<file path="src/rtl/serial_pkg.sv">
// ----------------------------------------------------------------------------
// serial_pkg
// Shared definitions for the serial pattern-detector path. Imported by the
// bit_serializer front end and by the downstream detector benches.
//   ser_state_t : shifter FSM state (IDLE = shifter empty, SHIFT = emitting).
//   SER_DATA_W  : default parallel word width.
// ----------------------------------------------------------------------------
package serial_pkg;

    typedef enum logic {
        IDLE  = 1'b0,
        SHIFT = 1'b1
    } ser_state_t;

    localparam int SER_DATA_W = 8;

endpackage : serial_pkg

</file>
<file path="src/rtl/ser_hold_reg.sv">
// ----------------------------------------------------------------------------
// ser_hold_reg
// One-entry holding register that parks a word while the shifter is busy.
// Ports:
//   clk, rst   : clock, synchronous active-high reset (clears the full flag)
//   load       : capture load_data; only asserted while empty
//   load_data  : word to park
//   unload     : hand the parked word to the shifter; only asserted while full
//   full       : a word is parked
//   data       : the parked word (valid while full)
// ----------------------------------------------------------------------------
module ser_hold_reg
    import serial_pkg::*;
#(
    parameter int DATA_W = SER_DATA_W
) (
    input  logic              clk,
    input  logic              rst,
    input  logic              load,
    input  logic [DATA_W-1:0] load_data,
    input  logic              unload,
    output logic              full,
    output logic [DATA_W-1:0] data
);

    logic              full_q;
    logic [DATA_W-1:0] data_q;

    // Occupancy flag is control state and is reset; the word itself is not.
    always_ff @(posedge clk) begin
        if (rst) begin
            full_q <= 1'b0;
        end else if (load) begin
            full_q <= 1'b1;
        end else if (unload) begin
            full_q <= 1'b0;
        end
    end

    always_ff @(posedge clk) begin
        if (load) begin
            data_q <= load_data;
        end
    end

    assign full = full_q;
    assign data = data_q;

endmodule : ser_hold_reg

</file>
<file path="src/rtl/bit_serializer.sv">
// ----------------------------------------------------------------------------
// bit_serializer
// Parallel-to-serial front end: accepts DATA_W-bit words on a valid/ready
// handshake and emits them one bit per clock. A one-word holding register
// lets consecutive words stream with no idle cycles between them.
// Parameters:
//   DATA_W    : word width (>= 2)
//   MSB_FIRST : 1 = bit DATA_W-1 leaves first, 0 = bit 0 leaves first
// Ports:
//   clk, rst    : clock, synchronous active-high reset
//   in_data     : parallel word
//   in_valid    : in_data valid
//   in_ready    : a word can be taken this cycle (holding register empty)
//   bit_out     : serial bit, forced to 0 when bit_valid is low
//   bit_valid   : bit_out carries a real bit
//   frame_start : high with the first bit of each word
//   busy        : shifter or holding register occupied
// ----------------------------------------------------------------------------
module bit_serializer
    import serial_pkg::*;
#(
    parameter int DATA_W    = SER_DATA_W,
    parameter bit MSB_FIRST = 1'b1
) (
    input  logic              clk,
    input  logic              rst,
    input  logic [DATA_W-1:0] in_data,
    input  logic              in_valid,
    output logic              in_ready,
    output logic              bit_out,
    output logic              bit_valid,
    output logic              frame_start,
    output logic              busy
);

    localparam int                CNT_W    = $clog2(DATA_W);
    localparam logic [CNT_W-1:0] LAST_CNT = CNT_W'(DATA_W - 1);

    // Bit currently presented by the shifter.
    function automatic logic head_bit(input logic [DATA_W-1:0] s);
        return MSB_FIRST ? s[DATA_W-1] : s[0];
    endfunction

    // Shifter contents after the head bit has been sent.
    function automatic logic [DATA_W-1:0] advance(input logic [DATA_W-1:0] s);
        if (MSB_FIRST) begin
            return {s[DATA_W-2:0], 1'b0};
        end
        return {1'b0, s[DATA_W-1:1]};
    endfunction

    ser_state_t        state_q, state_d;
    logic [CNT_W-1:0]  cnt_q, cnt_d;
    logic [DATA_W-1:0] shift_q, shift_d;

    logic              hold_full;
    logic [DATA_W-1:0] hold_data;
    logic              hold_load;
    logic              hold_unload;
    logic              accept;
    logic              shifter_frees;

    ser_hold_reg #(
        .DATA_W (DATA_W)
    ) u_hold (
        .clk       (clk),
        .rst       (rst),
        .load      (hold_load),
        .load_data (in_data),
        .unload    (hold_unload),
        .full      (hold_full),
        .data      (hold_data)
    );

    // Ready depends only on registered occupancy, never on in_valid.
    assign in_ready = ~hold_full;
    assign accept   = in_valid & in_ready;

    // The shifter can take a new word at this edge when it is empty or is
    // presenting its last bit.
    assign shifter_frees = (state_q == IDLE) || (cnt_q == LAST_CNT);

    always_comb begin
        state_d     = state_q;
        cnt_d       = cnt_q;
        shift_d     = shift_q;
        hold_load   = 1'b0;
        hold_unload = 1'b0;

        if (shifter_frees) begin
            // While hold is full in_ready is low, so no word can compete
            // with the unload for the shifter.
            if (hold_full) begin
                shift_d     = hold_data;
                hold_unload = 1'b1;
                cnt_d       = '0;
                state_d     = SHIFT;
            end else if (accept) begin
                shift_d = in_data;
                cnt_d   = '0;
                state_d = SHIFT;
            end else begin
                cnt_d   = '0;
                state_d = IDLE;
            end
        end else begin
            // Mid-word: keep shifting, park any newly accepted word.
            shift_d   = advance(shift_q);
            cnt_d     = cnt_q + CNT_W'(1);
            hold_load = accept;
        end
    end

    always_ff @(posedge clk) begin
        if (rst) begin
            state_q <= IDLE;
            cnt_q   <= '0;
        end else begin
            state_q <= state_d;
            cnt_q   <= cnt_d;
        end
    end

    // Shifter data needs no reset: it is only observed while in SHIFT.
    always_ff @(posedge clk) begin
        shift_q <= shift_d;
    end

    assign bit_valid   = (state_q == SHIFT);
    assign bit_out     = bit_valid & head_bit(shift_q);
    assign frame_start = bit_valid & (cnt_q == '0);
    assign busy        = bit_valid | hold_full;

endmodule : bit_serializer

</file>
<file path="config.mk">
export PLATFORM = asap7
export DESIGN_NAME = bit_serializer
export DESIGN_NICKNAME = d
export VERILOG_FILES = /design/src/rtl/serial_pkg.sv /design/src/rtl/ser_hold_reg.sv /design/src/rtl/bit_serializer.sv
export SDC_FILE = /design/constraint.sdc
export NUM_CORES = 1
export LEC_CHECK = 0
export BUFFER_PORTS_ARGS = -buffer_cell BUFx2_ASAP7_75t_R
export CORE_MARGIN = 1
export CORE_UTILIZATION = 60
export CORNER = WC
export DETAILED_ROUTE_END_ITERATION = 7
export GPL_ROUTABILITY_DRIVEN = 0
export HOLD_SLACK_MARGIN = 3.0
export PLACE_DENSITY = 0.84
export RECOVER_POWER = 25
export REMOVE_ABC_BUFFERS = 1
export SLEW_MARGIN = 30
export SYNTH_ARGS = -nofsm -noshare
export SYNTH_HDL_FRONTEND = slang
export SYNTH_SLANG_ARGS = --single-unit
</file>
<file path="constraint.sdc">
# times in ps, capacitances in fF
create_clock -name clk -period 1000 [get_ports clk]
set_input_delay 300 -clock clk [delete_from_list [all_inputs] [get_ports clk]]
set_output_delay 300 -clock clk [all_outputs]
set_load 1 [all_outputs]
</file>
-- Word-level counts from Yosys, hierarchy flattened
Cells that the tools add are included.
- register bits: 21
- output and inout bits: 5
- bitwise gates (word level): 6
- multiplexer cells: 10
- add/sub/neg operators: 1
- equality and inequality tests: 2
- reduce and logical (&&, ||, !) cells: 5
- operator list (cell ; count):
    8-bit 2-to-1 mux ; 3
    1-bit 2-to-1 mux ; 7
    2-bit nonzero test ; 2
    3-bit by 1-bit adder with 3-bit output, second input constant ; 1
    1-bit bitwise AND ; 3
    3-bit equality test, second input constant ; 1
    3-bit logical NOT ; 1
    3-bit by 2-bit != test with 1-bit output, second input constant ; 1
    1-bit inverter ; 2
    2-bit OR reduction ; 1
    1-bit logical OR ; 1
    1-bit bitwise OR ; 1

-- Depth between registers and ports, before layout
Gate-level depths: netlist of run 1.
- depth after elaboration: 5
- gate-level depth with buffers: 5

-- Hierarchy
A second synthesis of run 1 with hierarchy kept.
- cells, all modules: 121
- area, all modules: 15.586 um2
- by module, submodules not included (module ; area an instance (um2) ; cells each ; instances):
    bit_serializer ; 10.337 ; 82 ; 1
    ser_hold_reg ; 5.249 ; 39 ; 1

-- Least setup slack after synthesis of run 1
Ideal clock, no wire load.
- path kind: flip-flop to output port
- from: reg state_q (netlist: bit_valid)
- to: out frame_start
- arrival time: 242.8 ps
- slack: 457.2 ps
- data required time: 700.0 ps
- buffers on the path: 2
- stages on the path, launching flop included: 5
- cell sequence: DFFHQNx1 > BUFx2 > INVx2 > BUFx3 > AND4x1
- longest elaborated chain between the ends: 1
- RTL lines (element ; RTL line ; text):
    from (decl) ; bit_serializer.sv:52 ; ser_state_t state_q, state_d;
    from (signal assigned) ; bit_serializer.sv:119 ; state_q <= state_d;
    1-bit bitwise AND ; bit_serializer.sv:131 ; assign frame_start = bit_valid & (cnt_q == '0);
    to (decl) ; bit_serializer.sv:32 ; output logic frame_start,
No other way between the ends.

-- Worst setup path in the final report of run 1
Same ends and word-level chain as after synthesis.

==> run_results.csv, run 1 <==
group,metric,value,unit
clock_network,numClockSinks,21,
critical_path,cp_max_fo,18,
final_layout,diodes,0,
clock_network,cts_root_buffer,"BUFx2",
min_path,holdPathStages,1,
critical_path,worstPathArrival,355,ps
critical_path,r2r_end,"u_hold.data[4]$_DFFE_PP_",
sta,worstMarginPinSlew,150.8,ps
critical_path,endpoint_kind,"output port",
floorplan,core_area,22.31,um2
critical_path,path_class,"register to output port",
floorplan,floorplan.initialDensity,64.51,%
final_layout,mostFrequentLayoutCells,"DFFHQNx1, INVx1, BUFx2, AND3x1, AO21x1",
critical_path,cp-start-kind,"register",
clock_network,cts_tree,"done",
min_path,hold_path.startpoint,"u_hold.data[4]$_DFFE_PP_",
final_layout,multiInputGateArea,6.619,um2
critical_path,ff2ff_path_depth,3,
floorplan,dieArea,47.57,um2
synth,ys_ff_latch,21,
clock_network,hold_buffers,0,
final_layout,area_growth,11.25,%
clock_network,htree_levels,1,
drt,first_iter_violations,23,
pwr,ir_drop,0.001017,V
final_layout,finalNetCount,136,
place,io_buffers,15,
sta,hold_viol_final,0,
sta,layout_setup_ws,345.0,ps
min_path,holdPathEnd,"u_hold.data[4]$_DFFE_PP_",
sta,fmax,1.527,GHz
final_layout,drive_gt1_share,23.39,%
grt,grt-ovfl-total,0,
floorplan,io_pins,16,
drt,postRouteAntennaNets,0,
job,cap_violations,0,
place,hpwl,174.5,um
drt,vias,1019,
floorplan,dieHeight,6.897,um
floorplan,rows,17,
drt,post_drt_wl_per_cell,1.487,um
drt,dr.pass1.iters,2,
drt,drc,0,
synth,ys_types,24,
drt,wl,235,um
synth,yosysSeqAreaShare,42.55,%
pwr,cellPowerDensity,2699,mW/mm2
grt,grtUsageTotal,6.421,%
sta,rsz0062_at_grt,"no",
final_layout,fillers,121,
sta,fin_crit,655.0,ps
synth,synthCells,113,
pwr,leakagePower,162.6,nW
sta,max_slew_margin,52.87,%
critical_path,r2r-start,"u_hold.full$_SDFFE_PP0P_",
synth,syn_area,14.39,um2
synth,synth_warnings,1,
clock_network,clockBufferDepth,2,
critical_path,r2r_slack,612,ps
grt,grt_pass1_vias,961,
min_path,holdCritPathClass,"register to register",
floorplan,die_w,6.897,um
final_layout,mostFrequentLayoutCell,"DFFHQNx1",
grt,grt_max_degree,19,
grt,grt_pass1_wl,408,um
sta,setup_viol,0,
clock_network,clk_pin_slew,54,ps
sta,setup_tns,0,ps
status,outcome,"finished, final reports clean",
sta,clock_skew,6.039,ps
final_layout,utilization,71.76,%
sta,fin_crit_sh,65.50,%
synth,syn_avg_cell_area,0.1273,um2
place,dp_cells,154,
place,post-place-ws,431.6,ps
critical_path,critical_path_required,700,ps
sta,drv_slew,0,
clock_network,numCtsBuffers,3,
clock_network,cts_resized,0,
final_layout,seq_area,6.124,um2
final_layout,final_cells,158,
clock_network,post-cts-setup-buffers,0,
drt,viasPerCell,6.449,
clock_network,clock_latency,69,ps
-- state kept, by name (all words and copies together) (netlist names) --
register,count
cnt_q,3
u_hold.data,8
bit_valid,1
u_hold.full,1
shift_q,8
-- report_power, final --
group          switching (mW)  internal (mW)  leakage [nW]  total (mW)
logic                 0.00430        0.00468          97.5     0.00908
clock network         0.00571        0.00318          3.77     0.00889
registers             0.00140         0.0238          61.3      0.0252
total                  0.0114         0.0316           163      0.0432
-- per-layer routing --
layer / track usage, % / wire length, um / vias up / part of all wire [%]
M1: - / - / 413 / -
M2: 14.32 / 92 / 528 / 39
M3: 12.09 / 113 / 61 / 48
M4: 1.715 / 17 / 17 / 7.2
M5: 3.327 / 11 / 0 / 4.7
M6: 0 / 0 / 0 / 0
M7: 0 / 0 / - / 0
-- metrics by stage --
stage          hold slack [ps]  instance area [um2]  power, mW
3_3_place_gp             77.59                15.72    0.03487
5_1_grt                  81.87                16.01    0.04448
4_1_cts                  78.10                16.01    0.04328
2_1_floorplan            75.91                13.63    0.03299
6_report                 77.27                16.01    0.04320
3_5_place_dp             78.67                15.72    0.03506
-- cell usage after synthesis --
cell type   n  area (um2)
BUFx6f      2      0.2916
BUFx3       2      0.1750
AOI211x1    1      0.1750
NOR2x1      4      0.3499
INVx2       1     0.05832
DFFHQNx1   21       6.124
BUFx2       4      0.2916
AOI21x1     1      0.1166
XOR2x2      1      0.1604
OA211x2     2      0.2333
AO221x1     7       1.021
OAI21x1     1      0.1166
OR3x2       1      0.1021
OR3x1       1     0.08748
AO22x1      1      0.1312
AO21x1     13       1.137
OR4x1       1      0.1021
INVx1      19      0.8311
NOR3x1      1      0.1604
NAND2x1     1     0.08748
AND3x1     14       1.225
NAND2x2     1      0.1458
AND4x1      9      0.9185
AND2x2      4      0.3499
-- kinds of logic (layout without fill, tap and decap cells) --
logic type	after synthesis	after routing	share of synthesized area, %
AO/OA/AOI/OAI	26	26	20.36
buffers and inverters	28	39	11.45
flip-flops	21	21	42.55
AND/OR/NAND/NOR	37	37	24.52
XOR/XNOR	1	1	1.114
-- critical path: stages, from the launching register on --
cell      delay (ps)
DFFHQNx1         124
INVx2             75
AND4x1            57
BUFx2             30
-- cell type report --
type / count / share of cell area, %
inverters: 20 / 5.556
flip-flops and latches: 21 / 38.25
well taps: 34 / 6.193
repair buffers: 15 / 6.831
multi-input cells: 64 / 41.35
clock buffers: 4 / 1.821
-- worst max-delay path by stage --
stage	start	to	slack, ps	depth (start not counted)
after floorplan	bit_valid$_SDFFE_PP0P_	frame_start	472	2
after global placement	bit_valid$_SDFFE_PP0P_	frame_start	437	3
after detailed placement	bit_valid$_SDFFE_PP0P_	frame_start	432	3
after CTS	bit_valid$_SDFFE_PP0P_	frame_start	343	3
after global routing	bit_valid$_SDFFE_PP0P_	frame_start	333	3
final	bit_valid$_SDFFE_PP0P_	frame_start	345	3
No activity file was read; power rests on OpenSTA's default activity.
==> inputs of run 2 (changes only) <==
--- a/config.mk
+++ b/config.mk
@@ -5,14 +5,15 @@
 export SDC_FILE = /design/constraint.sdc
 export NUM_CORES = 1
 export LEC_CHECK = 0
+export ABC_AREA = 1
 export BUFFER_PORTS_ARGS = -buffer_cell BUFx2_ASAP7_75t_R
 export CORE_MARGIN = 1
-export CORE_UTILIZATION = 60
+export CORE_UTILIZATION = 51
 export CORNER = WC
 export DETAILED_ROUTE_END_ITERATION = 7
 export GPL_ROUTABILITY_DRIVEN = 0
 export HOLD_SLACK_MARGIN = 3.0
-export PLACE_DENSITY = 0.84
+export PLACE_DENSITY = 0.76
 export RECOVER_POWER = 25
 export REMOVE_ABC_BUFFERS = 1
 export SLEW_MARGIN = 30
==> constraint.sdc (replaced) <==
# times in ps, capacitances in fF
create_clock -name clk -period 540 [get_ports clk]
set_input_delay 162 -clock clk [delete_from_list [all_inputs] [get_ports clk]]
set_output_delay 162 -clock clk [all_outputs]
set_load 1 [all_outputs]
==> run_results.csv, run 2 <==
group,metric,value,unit
critical_path,endpoint_kind,"output port",
critical_path,r2r_slack,137,ps
sta,drv_slew,0,
clock_network,hold_buffers,0,
job,cap_violations,0,
grt,grt-ovfl-total,0,
synth,yosysSeqAreaShare,38.60,%
sta,setup_tns,0,ps
synth,syn_avg_cell_area,0.1239,um2
synth,ys_types,19,
sta,rsz0062_at_grt,"no",
drt,postRouteAntennaNets,0,
sta,fin_crit,472.2,ps
synth,synth_compound_area_share,25.92,%
critical_path,worstPathArrival,310,ps
sta,max_slew_margin,37.11,%
clock_network,cts_tree,"done",
sta,clock_skew,5.964,ps
floorplan,rows,20,
place,io_buffers,15,
critical_path,critPathBufInv,1,
sta,worstMarginPinSlew,201.3,ps
drt,first_iter_violations,1,
sta,fin_crit_sh,87.44,%
synth,synth_flop_cell,"DFFHQNx1",
final_layout,mostFrequentLayoutCell,"NAND2x1",
final_layout,drive_gt1_share,16.44,%
synth,synthCells,128,
synth,ys_ff_latch,21,
critical_path,r2r-start,"cnt_q[0]$_SDFF_PP0_",
grt,grt_max_degree,16,
clock_network,clk_pin_slew,55,ps
clock_network,clock_latency,69,ps
synth,syn_area,15.86,um2
synth,synthXorXnorAreaFrac,0,%
pwr,ir_drop,0.002387,V
drt,dr.pass1.iters,2,
sta,hold_viol_final,0,
clock_network,cts_resized,0,
grt,grt_pass1_wl,420,um
critical_path,path_cells,"NOR2x1 > AND3x1 > BUFx2",
floorplan,core_area,29.74,um2
synth,synth.most_common_cell,"NAND2x1",
drt,viasPerCell,5.640,
synth,yosys-top-cells-area,"DFFHQNx1, NAND2x1, OAI21x1, OAI22x1, INVx1",
critical_path,cp_max_fo,7,
critical_path,critical_path_required,378,ps
synth,synth_comb_area_leader,"compound AO/OA/AOI/OAI gates",
sta,fmax,2.118,GHz
floorplan,dieHeight,7.577,um
drt,wl,243,um
floorplan,dieArea,57.41,um2
floorplan,floorplan.initialDensity,53.33,%
place,dpl_cell_area,17.79,um2
drt,drc,0,
critical_path,slowest_delay,135,ps
synth,synth_top_area_cell,"DFFHQNx1",
critical_path,crit_family,"flip-flops",
final_layout,mostFrequentLayoutCells,"NAND2x1, INVx1, BUFx2, DFFHQNx1, OAI21x1",
grt,grtUsageTotal,5.532,%
clock_network,htree_levels,1,
sta,setup_viol,0,
synth,synth_warnings,1,
final_layout,utilization,60.59,%
floorplan,io_pins,16,
clock_network,numCtsBuffers,3,
critical_path,setup.worst_path.start,"bit_valid$_SDFFE_PP0P_",
synth,async_flop_share,0,%
min_path,holdCritPathClass,"register to register",
synth,synth-simple-area-share,25.64,%
clock_network,clockBufferDepth,2,
clock_network,numClockSinks,21,
drt,post_drt_wl_per_cell,1.306,um
min_path,hold_path.startpoint,"shift_q[1]$_DFFE_PP_",
synth,synth_top_cell_area_share,38.60,%
final_layout,stdcell_area,18.02,um2
clock_network,post-cts-setup-buffers,0,
critical_path,cp-start-kind,"register",
drt,vias,1049,
pwr,cellPowerDensity,4911,mW/mm2
place,hpwl,187.7,um
clock_network,cts_root_buffer,"BUFx2",
pwr,leakagePower,170.1,nW
synth,synthAdderAreaFrac,0,%
final_layout,finalNetCount,158,
critical_path,path_class,"register to output port",
synth,ys_top_cells_by_count,"NAND2x1, INVx1, DFFHQNx1",
final_layout,area_growth,13.60,%
critical_path,critical_path.slowest_cell,"DFFHQNx1",
grt,grt_pass1_vias,1012,
floorplan,die_w,7.577,um
status,outcome,"finished, final reports clean",
final_layout,diodes,0,
-- run 2: routing by layer --
| metal | vias to the layer above | track usage (%) | wire (um) |
|---|---|---|---|
| M2 | 559 | 13.32 | 108 |
| M3 | 37 | 10.26 | 112 |
| M7 | - | 0 | 0 |
| M4 | 10 | 1.639 | 15 |
| M1 | 443 | - | - |
| M5 | 0 | 1.892 | 6 |
| M6 | 0 | 0 | 0 |
-- run 2: layout make-up --
type                            instances  area [um2]
Fill cell                             193       11.72
Multi-Input combinational cell         80       8.121
Sequential cell                        21       6.124
Timing Repair Buffer                   18       1.312
Tap cell                               40       1.166
Inverter                               23       1.006
Clock buffer                            4      0.2916
-- run 2: report_power, final --
part / switching [mW] / internal, mW / total [mW]
sequential: 0.00459 / 0.0448 / 0.0495
clock: 0.0107 / 0.00588 / 0.0166
combinational: 0.0125 / 0.00980 / 0.0224
-- run 2: kinds of logic after synthesis --
family / after synthesis
AOI/OAI and AO/OA: 35
and+or+nand+nor: 45
buffers and inverters: 27
DFF: 21
-- run 2: path summary, 6_finish.rpt --
path | end | cells past startpoint
max reg2reg | shift_q[3]$_DFFE_PP_ | 5
max | frame_start | 3
min reg2reg | shift_q[2]$_DFFE_PP_ | 3
min | shift_q[2]$_DFFE_PP_ | 3
-- run 2: tightest hold or removal path, delay by kind of cell (launching register included) --
family / cells / cell delay (ps)
flip-flops: 1 / 88
AO/OA/AOI/OAI: 2 / 28
AND/OR/NAND/NOR: 1 / 10
-- run 2: per-stage QoR --
step / std cells / power [mW] / hold slack (ps) / setup slack (ps)
after global placement: 182 / 0.07319 / 95.81 / 122.6
after global routing: 186 / 0.09147 / 95.93 / 55.20
final: 186 / 0.08849 / 89.94 / 67.80
after floorplan: 124 / 0.06907 / 92.66 / 127.1
after detailed placement: 182 / 0.07360 / 96.89 / 116.5
after CTS: 186 / 0.08908 / 92.03 / 67.48
